File: src/rtl/scan_pkg.sv
// Shared definitions for the truth-table scanner: state encoding, widths
// and the row-to-bit mapping used when assembling the measured table.
package scan_pkg;

   localparam int ROW_W = 3;
   localparam int TT_W  = 8;

   typedef enum logic [2:0] {
      IDLE,
      APPLY,
      SETTLE,
      SAMPLE_A,
      SAMPLE_B,
      DONE
   } scan_state_t;

   // The first row scanned lands in the MSB of the table, so row r maps to
   // bit (TT_W-1-r).
   function automatic logic [ROW_W-1:0] row_to_bit(input logic [ROW_W-1:0] r);
      return 3'd7 - r;
   endfunction

endpackage

File: src/rtl/settle_timer.sv
// Loadable 8-bit down-counter used to hold each input row for the settle
// time before the output is sampled. The zero flag is combinational so the
// FSM can leave SETTLE on the same edge the count reaches zero.
module settle_timer (
   input  logic       clk,
   input  logic       rst_n,
   input  logic       load,
   input  logic [7:0] load_value,
   input  logic       dec,
   output logic       zero
);

   logic [7:0] count;

   // Load takes precedence over decrement; the counter parks at zero.
   always_ff @(posedge clk) begin
      if (!rst_n) begin
         count <= 8'd0;
      end else if (load) begin
         count <= load_value;
      end else if (dec && (count != 8'd0)) begin
         count <= count - 8'd1;
      end
   end

   assign zero = (count == 8'd0);

endmodule

File: src/rtl/truth_table_scanner.sv
// Walks all eight input rows of a 3-input combinational circuit, holds each
// row for a programmable settle time, samples the circuit output twice to
// catch instability, and compares the assembled truth table with EXPECTED.
module truth_table_scanner
   import scan_pkg::*;
#(
   parameter int unsigned     SETTLE_CYCLES = 4,
   parameter logic [TT_W-1:0] EXPECTED      = 8'h9C
) (
   input  logic            clk,
   input  logic            rst_n,
   input  logic            start,
   input  logic            abort,
   output logic            dut_in1,
   output logic            dut_in2,
   output logic            dut_in3,
   input  logic            dut_out,
   output logic            busy,
   output logic            done,
   output logic [TT_W-1:0] table_q,
   output logic [TT_W-1:0] mismatch,
   output logic [TT_W-1:0] unstable,
   output logic            pass
);

   // The timer counts down from SETTLE_CYCLES-1 to zero inclusive, which
   // gives exactly SETTLE_CYCLES cycles in SETTLE.
   localparam logic [7:0] SETTLE_LOAD = 8'(SETTLE_CYCLES - 1);
   localparam logic [ROW_W-1:0] LAST_ROW = 3'd7;

   scan_state_t      state;
   logic [ROW_W-1:0] row;
   logic [ROW_W-1:0] drive_row;
   logic             s_a;
   logic             timer_load;
   logic             timer_dec;
   logic             timer_zero;

   assign timer_load = (state == APPLY);
   assign timer_dec  = (state == SETTLE);

   settle_timer u_settle_timer (
      .clk        (clk),
      .rst_n      (rst_n),
      .load       (timer_load),
      .load_value (SETTLE_LOAD),
      .dec        (timer_dec),
      .zero       (timer_zero)
   );

   // in1 is the MSB of the row index.
   assign dut_in1 = drive_row[2];
   assign dut_in2 = drive_row[1];
   assign dut_in3 = drive_row[0];

   // Scan sequencer: row stepping, output capture and result computation.
   // drive_row is advanced on the SAMPLE_B edge so the next row is already
   // on the circuit inputs during its APPLY cycle.
   always_ff @(posedge clk) begin
      if (!rst_n) begin
         state     <= IDLE;
         row       <= '0;
         drive_row <= '0;
         s_a       <= 1'b0;
         busy      <= 1'b0;
         done      <= 1'b0;
         table_q   <= '0;
         mismatch  <= '0;
         unstable  <= '0;
         pass      <= 1'b0;
      end else if (abort && (state != IDLE)) begin
         state     <= IDLE;
         row       <= '0;
         drive_row <= '0;
         busy      <= 1'b0;
         done      <= 1'b0;
         mismatch  <= '0;
         pass      <= 1'b0;
      end else begin
         done <= 1'b0;
         unique case (state)
            IDLE: begin
               if (start && !abort) begin
                  state     <= APPLY;
                  busy      <= 1'b1;
                  row       <= '0;
                  drive_row <= '0;
                  table_q   <= '0;
                  unstable  <= '0;
                  pass      <= 1'b0;
               end else begin
                  busy <= 1'b0;
               end
            end
            APPLY: begin
               state <= SETTLE;
            end
            SETTLE: begin
               if (timer_zero) begin
                  state <= SAMPLE_A;
               end
            end
            SAMPLE_A: begin
               s_a   <= dut_out;
               state <= SAMPLE_B;
            end
            SAMPLE_B: begin
               table_q[row_to_bit(row)] <= s_a;
               if (dut_out != s_a) begin
                  unstable[row_to_bit(row)] <= 1'b1;
               end
               if (row == LAST_ROW) begin
                  state <= DONE;
               end else begin
                  row       <= row + 3'd1;
                  drive_row <= row + 3'd1;
                  state     <= APPLY;
               end
            end
            DONE: begin
               done      <= 1'b1;
               mismatch  <= table_q ^ EXPECTED;
               pass      <= (table_q == EXPECTED) && (unstable == '0);
               row       <= '0;
               drive_row <= '0;
               state     <= IDLE;
            end
            default: begin
               state <= IDLE;
            end
         endcase
      end
   end

endmodule

File: config.mk
export PLATFORM = asap7
export DESIGN_NAME = truth_table_scanner
export DESIGN_NICKNAME = d
export VERILOG_FILES = /design/src/rtl/scan_pkg.sv /design/src/rtl/settle_timer.sv /design/src/rtl/truth_table_scanner.sv
export SDC_FILE = /design/constraint.sdc
export NUM_CORES = 1
export LEC_CHECK = 0
export BUFFER_PORTS_ARGS = -buffer_cell BUFx2_ASAP7_75t_R
export CAP_MARGIN = 30
export CORE_ASPECT_RATIO = 1.4
export CORE_MARGIN = 0.75
export CORE_UTILIZATION = 40
export CORNER = BC
export DETAILED_ROUTE_END_ITERATION = 10
export MAX_ROUTING_LAYER = M5
export PLACE_DENSITY_LB_ADDON = 0.15
export SLEW_MARGIN = 20
export SYNTH_ARGS = -nofsm -noshare
export SYNTH_HDL_FRONTEND = slang
export SYNTH_HIERARCHICAL = 1
export SYNTH_MINIMUM_KEEP_SIZE = 0
export SYNTH_SLANG_ARGS = --single-unit
File: constraint.sdc
# times in ps, capacitances in fF
create_clock -name clk -period 230 [get_ports clk]
set_input_delay 34.5 -clock clk [delete_from_list [all_inputs] [get_ports clk]]
set_output_delay 34.5 -clock clk [all_outputs]
set_load 0.5 [all_outputs]
==> results of run 1 <==
## registers in the layout, indices dropped and copies added (netlist names)
name	cells
mismatch	8
table_q	8
u_settle_timer/count	8
unstable	8
drive_row	3
state	3
busy	1
done	1
pass	1
s_a	1
## worst paths after layout
path / end / slack (ps) / cells past startpoint
worst max-delay path: unstable[7] / 36 / 4
worst min-delay path: s_a / 12 / 2
worst max register to register: unstable[7] / 36 / 4
worst min register to register: pass / 46 / 2
## power breakdown
part | leakage [nW] | total [mW] | switching (mW) | internal (mW)
Clock | 0.984 | 0.225 | 0.104 | 0.121
Sequential | 6.91 | 0.378 | 0.0424 | 0.335
Combinational | 15.2 | 0.475 | 0.248 | 0.227
Total | 23.1 | 1.08 | 0.394 | 0.684
## synthesized netlist by cell type
| cell | instances | area, sq um |
|---|---|---|
| BUFx6f | 6 | 0.875 |
| AND2x2 | 6 | 0.525 |
| OA211x2 | 16 | 1.87 |
| AND3x1 | 15 | 1.31 |
| AND2x4 | 1 | 0.146 |
| AND5x1 | 1 | 0.117 |
| XNOR2x2 | 1 | 0.160 |
| DFFHQNx1 | 42 | 12.2 |
| NOR3x1 | 2 | 0.321 |
| NOR2x1 | 3 | 0.262 |
| NAND3x1 | 2 | 0.321 |
| AND4x1 | 7 | 0.714 |
| AO32x2 | 8 | 1.05 |
| OR4x1 | 3 | 0.306 |
| OR2x2 | 1 | 0.0875 |
| AO21x1 | 8 | 0.700 |
| AOI21x1 | 2 | 0.233 |
| AO32x1 | 11 | 1.28 |
| AOI211x1 | 2 | 0.350 |
| OR3x1 | 3 | 0.262 |
| BUFx3 | 3 | 0.262 |
| AOI221x1 | 1 | 0.204 |
| NAND2x1 | 15 | 1.31 |
| INVx2 | 1 | 0.0583 |
| TIEHIx1 | 1 | 0.0437 |
| AND4x2 | 6 | 0.700 |
| INVx1 | 45 | 1.97 |
| TIELOx1 | 1 | 0.0437 |
| AND5x2 | 1 | 0.292 |
| BUFx2 | 8 | 0.583 |
| XOR2x2 | 2 | 0.321 |
| OAI21x1 | 12 | 1.40 |
| OR3x2 | 1 | 0.102 |
| OA21x2 | 11 | 1.12 |
| BUFx5 | 1 | 0.117 |
## kinds of logic (layout without fill, tap and decap cells)
logic type / count (synthesis) / count (layout)
other: 2 / 9
AND/OR/NAND/NOR: 67 / 67
XOR/XNOR: 3 / 3
flip-flops: 42 / 42
AO/OA/AOI/OAI: 71 / 71
buffers and inverters: 64 / 99
## critical path, stage by stage (launching register included)
cell	delay, ps
DFFHQNx1	63
NAND3x1	31
OR3x2	28
AND4x2	35
AO32x2	25
## layer usage
layer / vias to the layer above / GRT usage
M3: 105 / 0.148
M4: 28 / 0.0184
M7: - / -
M6: 0 / -
M2: 1276 / 0.160
M5: 0 / 0.0256
M1: 943 / -
## area by class of cell
| type | instances | area (sq um) | area share |
|---|---|---|---|
| well taps | 76 | 2.22 | 0.0600 |
| clock inverters | 1 | 0.102 | 0.00276 |
| repair buffers | 45 | 3.44 | 0.0932 |
| tie cells | 9 | 0.394 | 0.0107 |
| flip-flops and latches | 42 | 12.2 | 0.332 |
| multi-input cells | 141 | 15.5 | 0.419 |
| clock buffers | 7 | 1.04 | 0.0280 |
| inverters | 46 | 2.03 | 0.0549 |
## metrics by stage
step | total power [mW] | utilization | setup WS (ps) | hold slack [ps] | area (sq um)
floorplan | 0.845 | - | 24.2 | 42.7 | 32.0
global placement | 0.858 | 0.465 | 39.6 | 45.2 | 35.8
detailed placement | 0.862 | 0.465 | 38.3 | 45.9 | 35.8
CTS | 1.08 | 0.480 | 37.5 | 11.0 | 36.9
global route | 1.11 | 0.480 | 31.3 | 9.20 | 36.9
finish | 1.08 | 0.480 | 36.5 | 12.3 | 36.9
==> metrics.txt, run 1 <==
status finished clean; Clock Pin Slew Worst Setup and Hold Paths 33 ps; die width 9.02 um; most common cell after layout, fill and taps aside INVx1; Initial Utilization 0.411; syn avg cell area between 0.1 and 0.15 sq um; pin count of the biggest net entering global routing 19; root buffer cell BUFx2; first-pass GRT wire length 998 um; ANT cells 0; worst hold start dut_out; Top Metal Used M5; worst skew pair latency approximately 42 ps; Synthesis Warnings 33; Routed Antenna Nets 0; routability cong. about 0.56; register bit count reported by yosys between 40 and 50; Slew HR 0.776; Residual DRC 0; Adder-Cell Fraction of Synth Area 0; Die ar. about 110 sq um; crit path time final 194 ps; Num CTS Buffers 5; IO Port Bufs 34; max-slew violation total from the final report 0; PD cells 29,200 nW/um^2; fmax 5170 MHz; Clock Sinks between 40 and 50; share of cells above drive strength 1 0.371; Worst Setup SP state[2]; Placed Instances ~360; final setup TNS 0 ps; simple-gate share of the synthesized area 0.214; Max-Cap Viols 0; static leakage 23.1 nW; RSZ-0062 raised after global routing false; final setup vio count 0; final hold vios 0; Cells after Synth roughly 250; CP Launch Type flop; Least-Margin Pin Slew just over 70 ps; Die Span Y roughly 12 um; CTS tree built; Vias roughly 2.4k; post-synthesis xor/xnor area fraction 0.0152; DR vias/cell ~6.4; row count 38; CP Max Fanout 10; FF-to-FF Start state[2]; # IOs 35; M4 WL 32 um; Non-Filler Instances 367; wire length on M2 roughly 240 um; Detailed Place HPWL around 460 um; layout net count just under 300; routed len/inst ~1.7 um; Worst VDD drop about 0.0069 V; PostCTS Resize Cnt 0; post-synthesis sequential area ratio 0.387; largest family of logic cells by synthesized area compound AO/OA/AOI/OAI gates; final wirelength approximately 620 um; core area ~77 sq um; Critical Path Sink Type flop; htree depth 2; Worst Path Class, Setup flop to flop; M3 routed WL around 320 um; vias in the first global route ~2.2k; GRT Resource Usage Total 0.0946; drt pass-1 iters 3; clock buffer depth 2; synthesized area 31.7 sq um; # fillers roughly 450; required time of the critical path around 260 ps; compound-cell area share of the yosys netlist 0.259; CP arrival around 230 ps; Setup Fix Bufs, Post-CTS 0; Synth-to-Final Area Change 16.6%; GR Overflow Total 0; CTS Hold Buffers Added 0; Tcrit/Tclk final 0.841; Layout Skew 3.93 ps; Initial DRC Count 44; commonest cells after routing, fill and taps aside 45 x INVx1, 42 x DFFHQNx1, 39 x BUFx2; worst hold path class input port to flop; Synth cell types 35
No activity file was read; power rests on OpenSTA's default activity.
==> inputs of run 2 (changes only) <==
==> constraint.sdc (replaced) <==
# times in ps, capacitances in fF
create_clock -name clk -period 180 [get_ports clk]
set_input_delay 27 -clock clk [delete_from_list [all_inputs] [get_ports clk]]
set_output_delay 27 -clock clk [all_outputs]
set_load 0.5 [all_outputs]
==> run 2 against run 1 <==
Net effect:
- routed wire length increased by 2.1%
- combinational power is 69% higher
- hold slack lost 6.0 ps
- core utilization increased by 2.8 points
- setup slack lost 31 ps
- highest routed layer unchanged
==> metrics.txt, run 2 (synthesis gave the netlist of run 1 again) <==
Detailed Place HPWL 483 um (was 460 um); Critical Path Sink Type flop (unchanged); GR Overflow Total 0 (unchanged); final hold vios 0 (unchanged); PD cells 39,500 nW/um^2 (was 29,200 nW/um^2); Clock Pin Slew Worst Setup and Hold Paths 30 ps (was 33 ps); layout net count 314 (was 295); Synth-to-Final Area Change 23.4% (was 16.6%); sequential power share 0.295 (was 0.351); CTS tree built (unchanged); Fin Hold WS 6.23 ps (was 12.3 ps); core area 77.0 sq um (unchanged); Die Span Y 12.0 um (unchanged); worst hold path class input port to flop (unchanged); commonest cells after routing, fill and taps aside 43 x INVx1, 41 x DFFHQNx1, 39 x BUFx2 (was 45 x INVx1, 42 x DFFHQNx1, 39 x BUFx2); RSZ-0062 raised after global routing false (unchanged); Total Power 1.54 mW (was 1.08 mW); switching power share of the total 0.350 (was 0.365); Clock Sinks 42 (unchanged); wire length on M2 237 um (was 243 um); ANT cells 0 (unchanged); routed len/inst 1.64 um (was 1.69 um); Worst Path Class, Setup flop to flop (unchanged); Layout Skew 4.12 ps (was 3.93 ps); Least-Margin Pin Slew 47.7 ps (was 71.7 ps); first-pass GRT wire length 1030 um (was 998 um); drt pass-1 iters 3 (unchanged); CP Max Fanout 8 (was 10); die width 9.02 um (unchanged); routability cong. 0.593 (was 0.558); Initial DRC Count 31 (was 44); CP arrival 208 ps (was 227 ps); M3 routed WL 341 um (was 322 um); Placed Instances 378 (was 359); Critical R2R Capture unstable[4] (was unstable[7]); Slew HR 0.851 (was 0.776); fin area 39.1 sq um (was 36.9 sq um); worst hold start dut_out (unchanged); Vias 2,372 (was 2,352); htree depth 2 (unchanged); crit path time final 174 ps (was 194 ps); FF-to-FF Start state[2] (unchanged); worst skew pair latency 42 ps (about the same); clock buffer depth 2 (unchanged); M4 WL 29 um (was 32 um); pin count of the biggest net entering global routing 18 (was 19); reg-to-reg setup timing slack 6 ps (was 36 ps); Sw Pwr 0.540 mW (was 0.394 mW); final wirelength 632 um (was 619 um); Die ar. 108 sq um (unchanged); Max-Cap Viols 0 (unchanged); Register-to-Register Path Depth 5 (was 4); DR vias/cell 6.15 (was 6.41); max-slew violation total from the final report 0 (unchanged); GRT Resource Usage Total 0.0974 (was 0.0946); share of cells above drive strength 1 0.423 (was 0.371); Tcrit/Tclk final 0.968 (was 0.841); Non-Filler Instances 386 (was 367); status finished clean (unchanged); # IOs 35 (unchanged); Num CTS Buffers 5 (unchanged); IO Port Bufs 34 (unchanged); fmax 5740 MHz (was 5170 MHz); clock power share 0.185 (was 0.209); static leakage 26.0 nW (was 23.1 nW); Worst VDD drop 0.0126 V (was 0.00694 V); Routed Antenna Nets 0 (unchanged); most common cell after layout, fill and taps aside INVx1 (unchanged); CTS Hold Buffers Added 0 (unchanged); CP Launch Type flop (unchanged); Util after Layout 0.507 (was 0.480); row count 38 (unchanged); required time of the critical path 214 ps (was 263 ps); Hold EP s_a (unchanged); Comb power frac 0.520 (was 0.441); root buffer cell BUFx2 (unchanged); Hold Crit Depth 2 (unchanged); final setup vio count 0 (unchanged); Residual DRC 0 (unchanged); Initial Utilization 0.411 (unchanged); Pint 1.00 mW (was 0.684 mW); vias in the first global route 2,316 (was 2,172); dpl cell area 37.9 sq um (was 35.8 sq um)
-- run 2: cell count changes in the layout (fill, tap and decap cells not counted), sizes merged --
cell  before  now
BUF       52   71
-- run 2: worst max-delay path by stage --
stage          startpoint                       to  slack (ps)  depth (start not counted)
2_1_floorplan    state[2]  u_settle_timer/count[5]          -2                          8
3_3_place_gp     state[2]               table_q[5]           5                          5
3_5_place_dp     state[2]               table_q[5]           5                          5
4_1_cts          state[2]               table_q[5]           4                          5
5_1_grt          state[2]              unstable[4]           2                          5
6_report         state[2]              unstable[4]           6                          5
-- run 2: final cells by class --
type / count / area, sq um
multi-input cells: 141 / 15.5
inverters: 46 / 2.07
well taps: 76 / 2.22
fillers: 460 / 37.9
clock inverters: 1 / 0.102
tie cells: 9 / 0.394
flip-flops and latches: 42 / 12.3
clock buffers: 7 / 1.04
repair buffers: 64 / 5.51
-- run 2: routing by layer --
metal,global-route usage,up-vias,part of all wire
M7,-,-,0
M6,-,0,0
M5,0.0268,0,0.036
M4,0.0203,26,0.046
M3,0.159,105,0.54
M2,0.155,1260,0.38
M1,-,981,-
-- run 2: power by group through the flow --
stage	logic [mW]	registers (mW)	clock network, mW
CTS	0.801	0.455	0.290
global placement	0.797	0.470	0
finish	0.802	0.455	0.286
global route	0.832	0.457	0.300
detailed placement	0.797	0.470	0
floorplan	0.601	0.483	0
-- run 2: repair_timing --
item | 4_1_cts | 5_1_grt
setup buffers | 0 | 0
endpoints found under the setup margin | 0 | 7
endpoints found under the hold margin | 0 | 0
resized for setup | 0 | 2
-- run 2: worst max-delay path, stage by stage (launching register included) --
cell,delay (ps)
DFFHQNx1,50
BUFx3,23
INVx2,11
OA211x2,22
AND4x2,33
AO32x2,25
-- run 2: per-stage QoR --
stage	TNS, ps	setup slack, ps
floorplan	-1.81	-1.81
global placement	0	5.29
detailed placement	0	5.09
CTS	0	3.97
global route	0	1.80
finish	0	5.78
==> inputs of run 3 (changes only) <==
--- a/config.mk
+++ b/config.mk
@@ -7,14 +7,14 @@
 export LEC_CHECK = 0
 export BUFFER_PORTS_ARGS = -buffer_cell BUFx2_ASAP7_75t_R
 export CAP_MARGIN = 30
-export CORE_ASPECT_RATIO = 1.4
+export CORE_ASPECT_RATIO = 0.75
 export CORE_MARGIN = 0.75
 export CORE_UTILIZATION = 40
 export CORNER = BC
 export DETAILED_ROUTE_END_ITERATION = 10
 export MAX_ROUTING_LAYER = M5
 export PLACE_DENSITY_LB_ADDON = 0.15
-export SLEW_MARGIN = 20
+export SLEW_MARGIN = 25
 export SYNTH_ARGS = -nofsm -noshare
 export SYNTH_HDL_FRONTEND = slang
 export SYNTH_HIERARCHICAL = 1
==> run 3 against run 2 <==
Net effect:
- maximum frequency increased by 2.0%
- core utilization down 1.3 points
- via count rose by 1.1%
- design area is 1.8% lower
- sequential power barely moved
- clock-buffer cell count stayed put
- non-clock buffer count unchanged
- routed wire length decreased by 3.8%
- global-route usage is 0.69 points lower
- power decreased by 0.37%
- register-to-register slack gained 3 ps
==> metrics.txt, run 3 (synthesis gave the netlist of run 1 again) <==
drt pass-1 iters 3 (unchanged); CP Launch Type flop (unchanged); Routed Antenna Nets 0 (unchanged); Clock Sinks 42 (unchanged); routed len/inst 1.67 um (was 1.64 um); Hold Crit Depth 2 (unchanged); worst hold path class input port to flop (unchanged); worst skew pair latency 41 ps (was 42 ps); switching power share of the total 0.340 (was 0.350); Die ar. 108 sq um (about the same); core area 77.6 sq um (was 77.0 sq um); Worst path slowest cell DFFHQNx1 (unchanged); Non-Filler Instances 365 (was 386); Worst Setup SP u_settle_timer/count[0] (was state[2]); routability cong. 0.575 (was 0.593); grt M4 use 0.0206 (was 0.0203); row count 28 (was 38); GR Overflow Total 0 (unchanged); Worst Path Class, Setup flop to flop (unchanged); # IOs 35 (unchanged); M3 usage in global routing 0.102 (was 0.159); required time of the critical path 212 ps (was 214 ps); max-slew violation total from the final report 0 (unchanged); htree depth 2 (unchanged); Detailed Place HPWL 458 um (was 483 um); CP arrival 203 ps (was 208 ps); Tcrit/Tclk final 0.949 (was 0.968); worst hold start dut_out (unchanged); Synth-to-Final Area Change 21.1% (was 23.4%); routing usage on M2 0.204 (was 0.155); status finished clean (unchanged); Pint 1.01 mW (was 1.00 mW); Register-to-Register Path Depth 5 (unchanged); most common cell after layout, fill and taps aside INVx1 (unchanged); Comb power frac 0.504 (was 0.520); Num CTS Buffers 5 (unchanged); Initial Utilization 0.408 (was 0.411); Clock Pin Slew Worst Setup and Hold Paths 29 ps (was 30 ps); first-pass GRT wire length 980 um (was 1030 um); sequential power share 0.295 (about the same); final setup vio count 0 (unchanged); PD cells 40,100 nW/um^2 (was 39,500 nW/um^2); Hold EP s_a (unchanged); vias in the first global route 2,084 (was 2,316); Least-Margin Pin Slew 50.7 ps (was 47.7 ps); DR vias/cell 6.57 (was 6.15); crit-path max cell delay 43 ps (was 50 ps); Die Span Y 9.21 um (was 12.0 um); commonest cells after routing, fill and taps aside 43 x INVx1, 42 x DFFHQNx1, 39 x BUFx2 (was 43 x INVx1, 41 x DFFHQNx1, 39 x BUFx2); root buffer cell BUFx2 (unchanged); RSZ-0062 raised after global routing false (unchanged); reg-to-reg setup timing slack 9 ps (was 6 ps); die width 11.8 um (was 9.02 um); final wirelength 608 um (was 632 um); pin count of the biggest net entering global routing 19 (was 18); share of cells above drive strength 1 0.421 (was 0.423); Vias 2,398 (was 2,372); Placed Instances 358 (was 378); static leakage 25.8 nW (was 26.0 nW); IO Port Bufs 34 (unchanged); # fillers 412 (was 460); busiest grt layer M2 (was M3); Layout Skew 4.14 ps (was 4.12 ps); CTS Hold Buffers Added 0 (unchanged); ANT cells 0 (unchanged); Worst VDD drop 0.0101 V (was 0.0126 V); worst path cell trace AND4x2, BUFx3, AND5x2, AO32x1, OA21x2 (was BUFx3, INVx2, OA211x2, AND4x2, AO32x2); FF-to-FF Start u_settle_timer/count[0] (was state[2]); fmax 5860 MHz (was 5740 MHz); Residual DRC 0 (unchanged); fin area 38.4 sq um (was 39.1 sq um); CTS tree built (unchanged); dpl cell area 37.1 sq um (was 37.9 sq um); CP Max Fanout 7 (was 8); final hold vios 0 (unchanged); Sw Pwr 0.523 mW (was 0.540 mW); clock buffer depth 2 (unchanged); layout net count 314 (unchanged); crit path time final 171 ps (was 174 ps); clock power share 0.201 (was 0.185); Critical Path Sink Type flop (unchanged); Slew HR 0.841 (was 0.851); Initial DRC Count 37 (was 31); Critical R2R Capture u_settle_timer/count[6] (was unstable[4]); GRT Resource Usage Total 0.0905 (was 0.0974); Max-Cap Viols 0 (unchanged)
## run 3: cell count changes in the layout (fill, tap and decap cells not counted)
cell / change
BUFx3: +4
BUFx6f: -4
AND3x1: -1
AND3x2: +1
BUFx12: -1
BUFx24: +1
DFFHQNx1: +1
DFFHQNx2: -1
INVx5: -1
## run 3: power by group through the flow
stage / Sequential, mW / Combinational, mW / Clock, mW
after floorplan: 0.483 / 0.601 / 0
after global placement: 0.469 / 0.768 / 0
after detailed placement: 0.469 / 0.765 / 0
after CTS: 0.454 / 0.767 / 0.311
after global routing: 0.456 / 0.805 / 0.319
final: 0.454 / 0.775 / 0.309
## run 3: final cells by class
cell class,count,area (sq um),area share
tie cells,9,0.394,0.0103
repair buffers,64,5.28,0.138
flip-flops and latches,42,12.2,0.319
well taps,56,1.63,0.0426
inverters,46,2.07,0.0540
multi-input cells,141,15.5,0.404
clock buffers,7,1.24,0.0323
## run 3: how the worst max path moves through the flow
| stage | to | slack, ps | depth (start not counted) |
|---|---|---|---|
| floorplan | u_settle_timer/count[5] | -2 | 8 |
| global placement | u_settle_timer/count[6] | 6 | 5 |
| detailed placement | u_settle_timer/count[6] | 4 | 5 |
| CTS | u_settle_timer/count[6] | 4 | 5 |
| global route | dut_in3 | 2 | 2 |
| finish | u_settle_timer/count[6] | 9 | 5 |
## run 3: metal layers
layer	wire length, um	up-vias
M1	-	980
M2	315	1287
M3	233	110
M4	44	21
M5	15	0
M6	0	0
M7	0	-
## run 3: critical path: cells and delay by family (launching register included)
kind | cells | cell delay (ps)
simple gates | 2 | 65
buf+inv | 1 | 19
compound gates | 2 | 34
flops | 1 | 43
## run 3: repair_timing
action                                  4_1_cts  5_1_grt
hold endpoints to repair                      0        0
resized for setup                             0        2
endpoints found under the setup margin        0        1
setup buffers                                 0        0
## run 3: stage by stage
step | util | power (mW) | hold WS [ps] | TNS [ps] | setup WS (ps)
floorplan | - | 1.08 | 36.3 | -1.81 | -1.81
global placement | 0.478 | 1.24 | 44.2 | 0 | 5.64
detailed placement | 0.478 | 1.23 | 44.5 | 0 | 3.94
CTS | 0.494 | 1.53 | 6.66 | 0 | 3.80
global route | 0.495 | 1.58 | 5.51 | 0 | 2.15
finish | 0.495 | 1.54 | 7.87 | 0 | 9.26
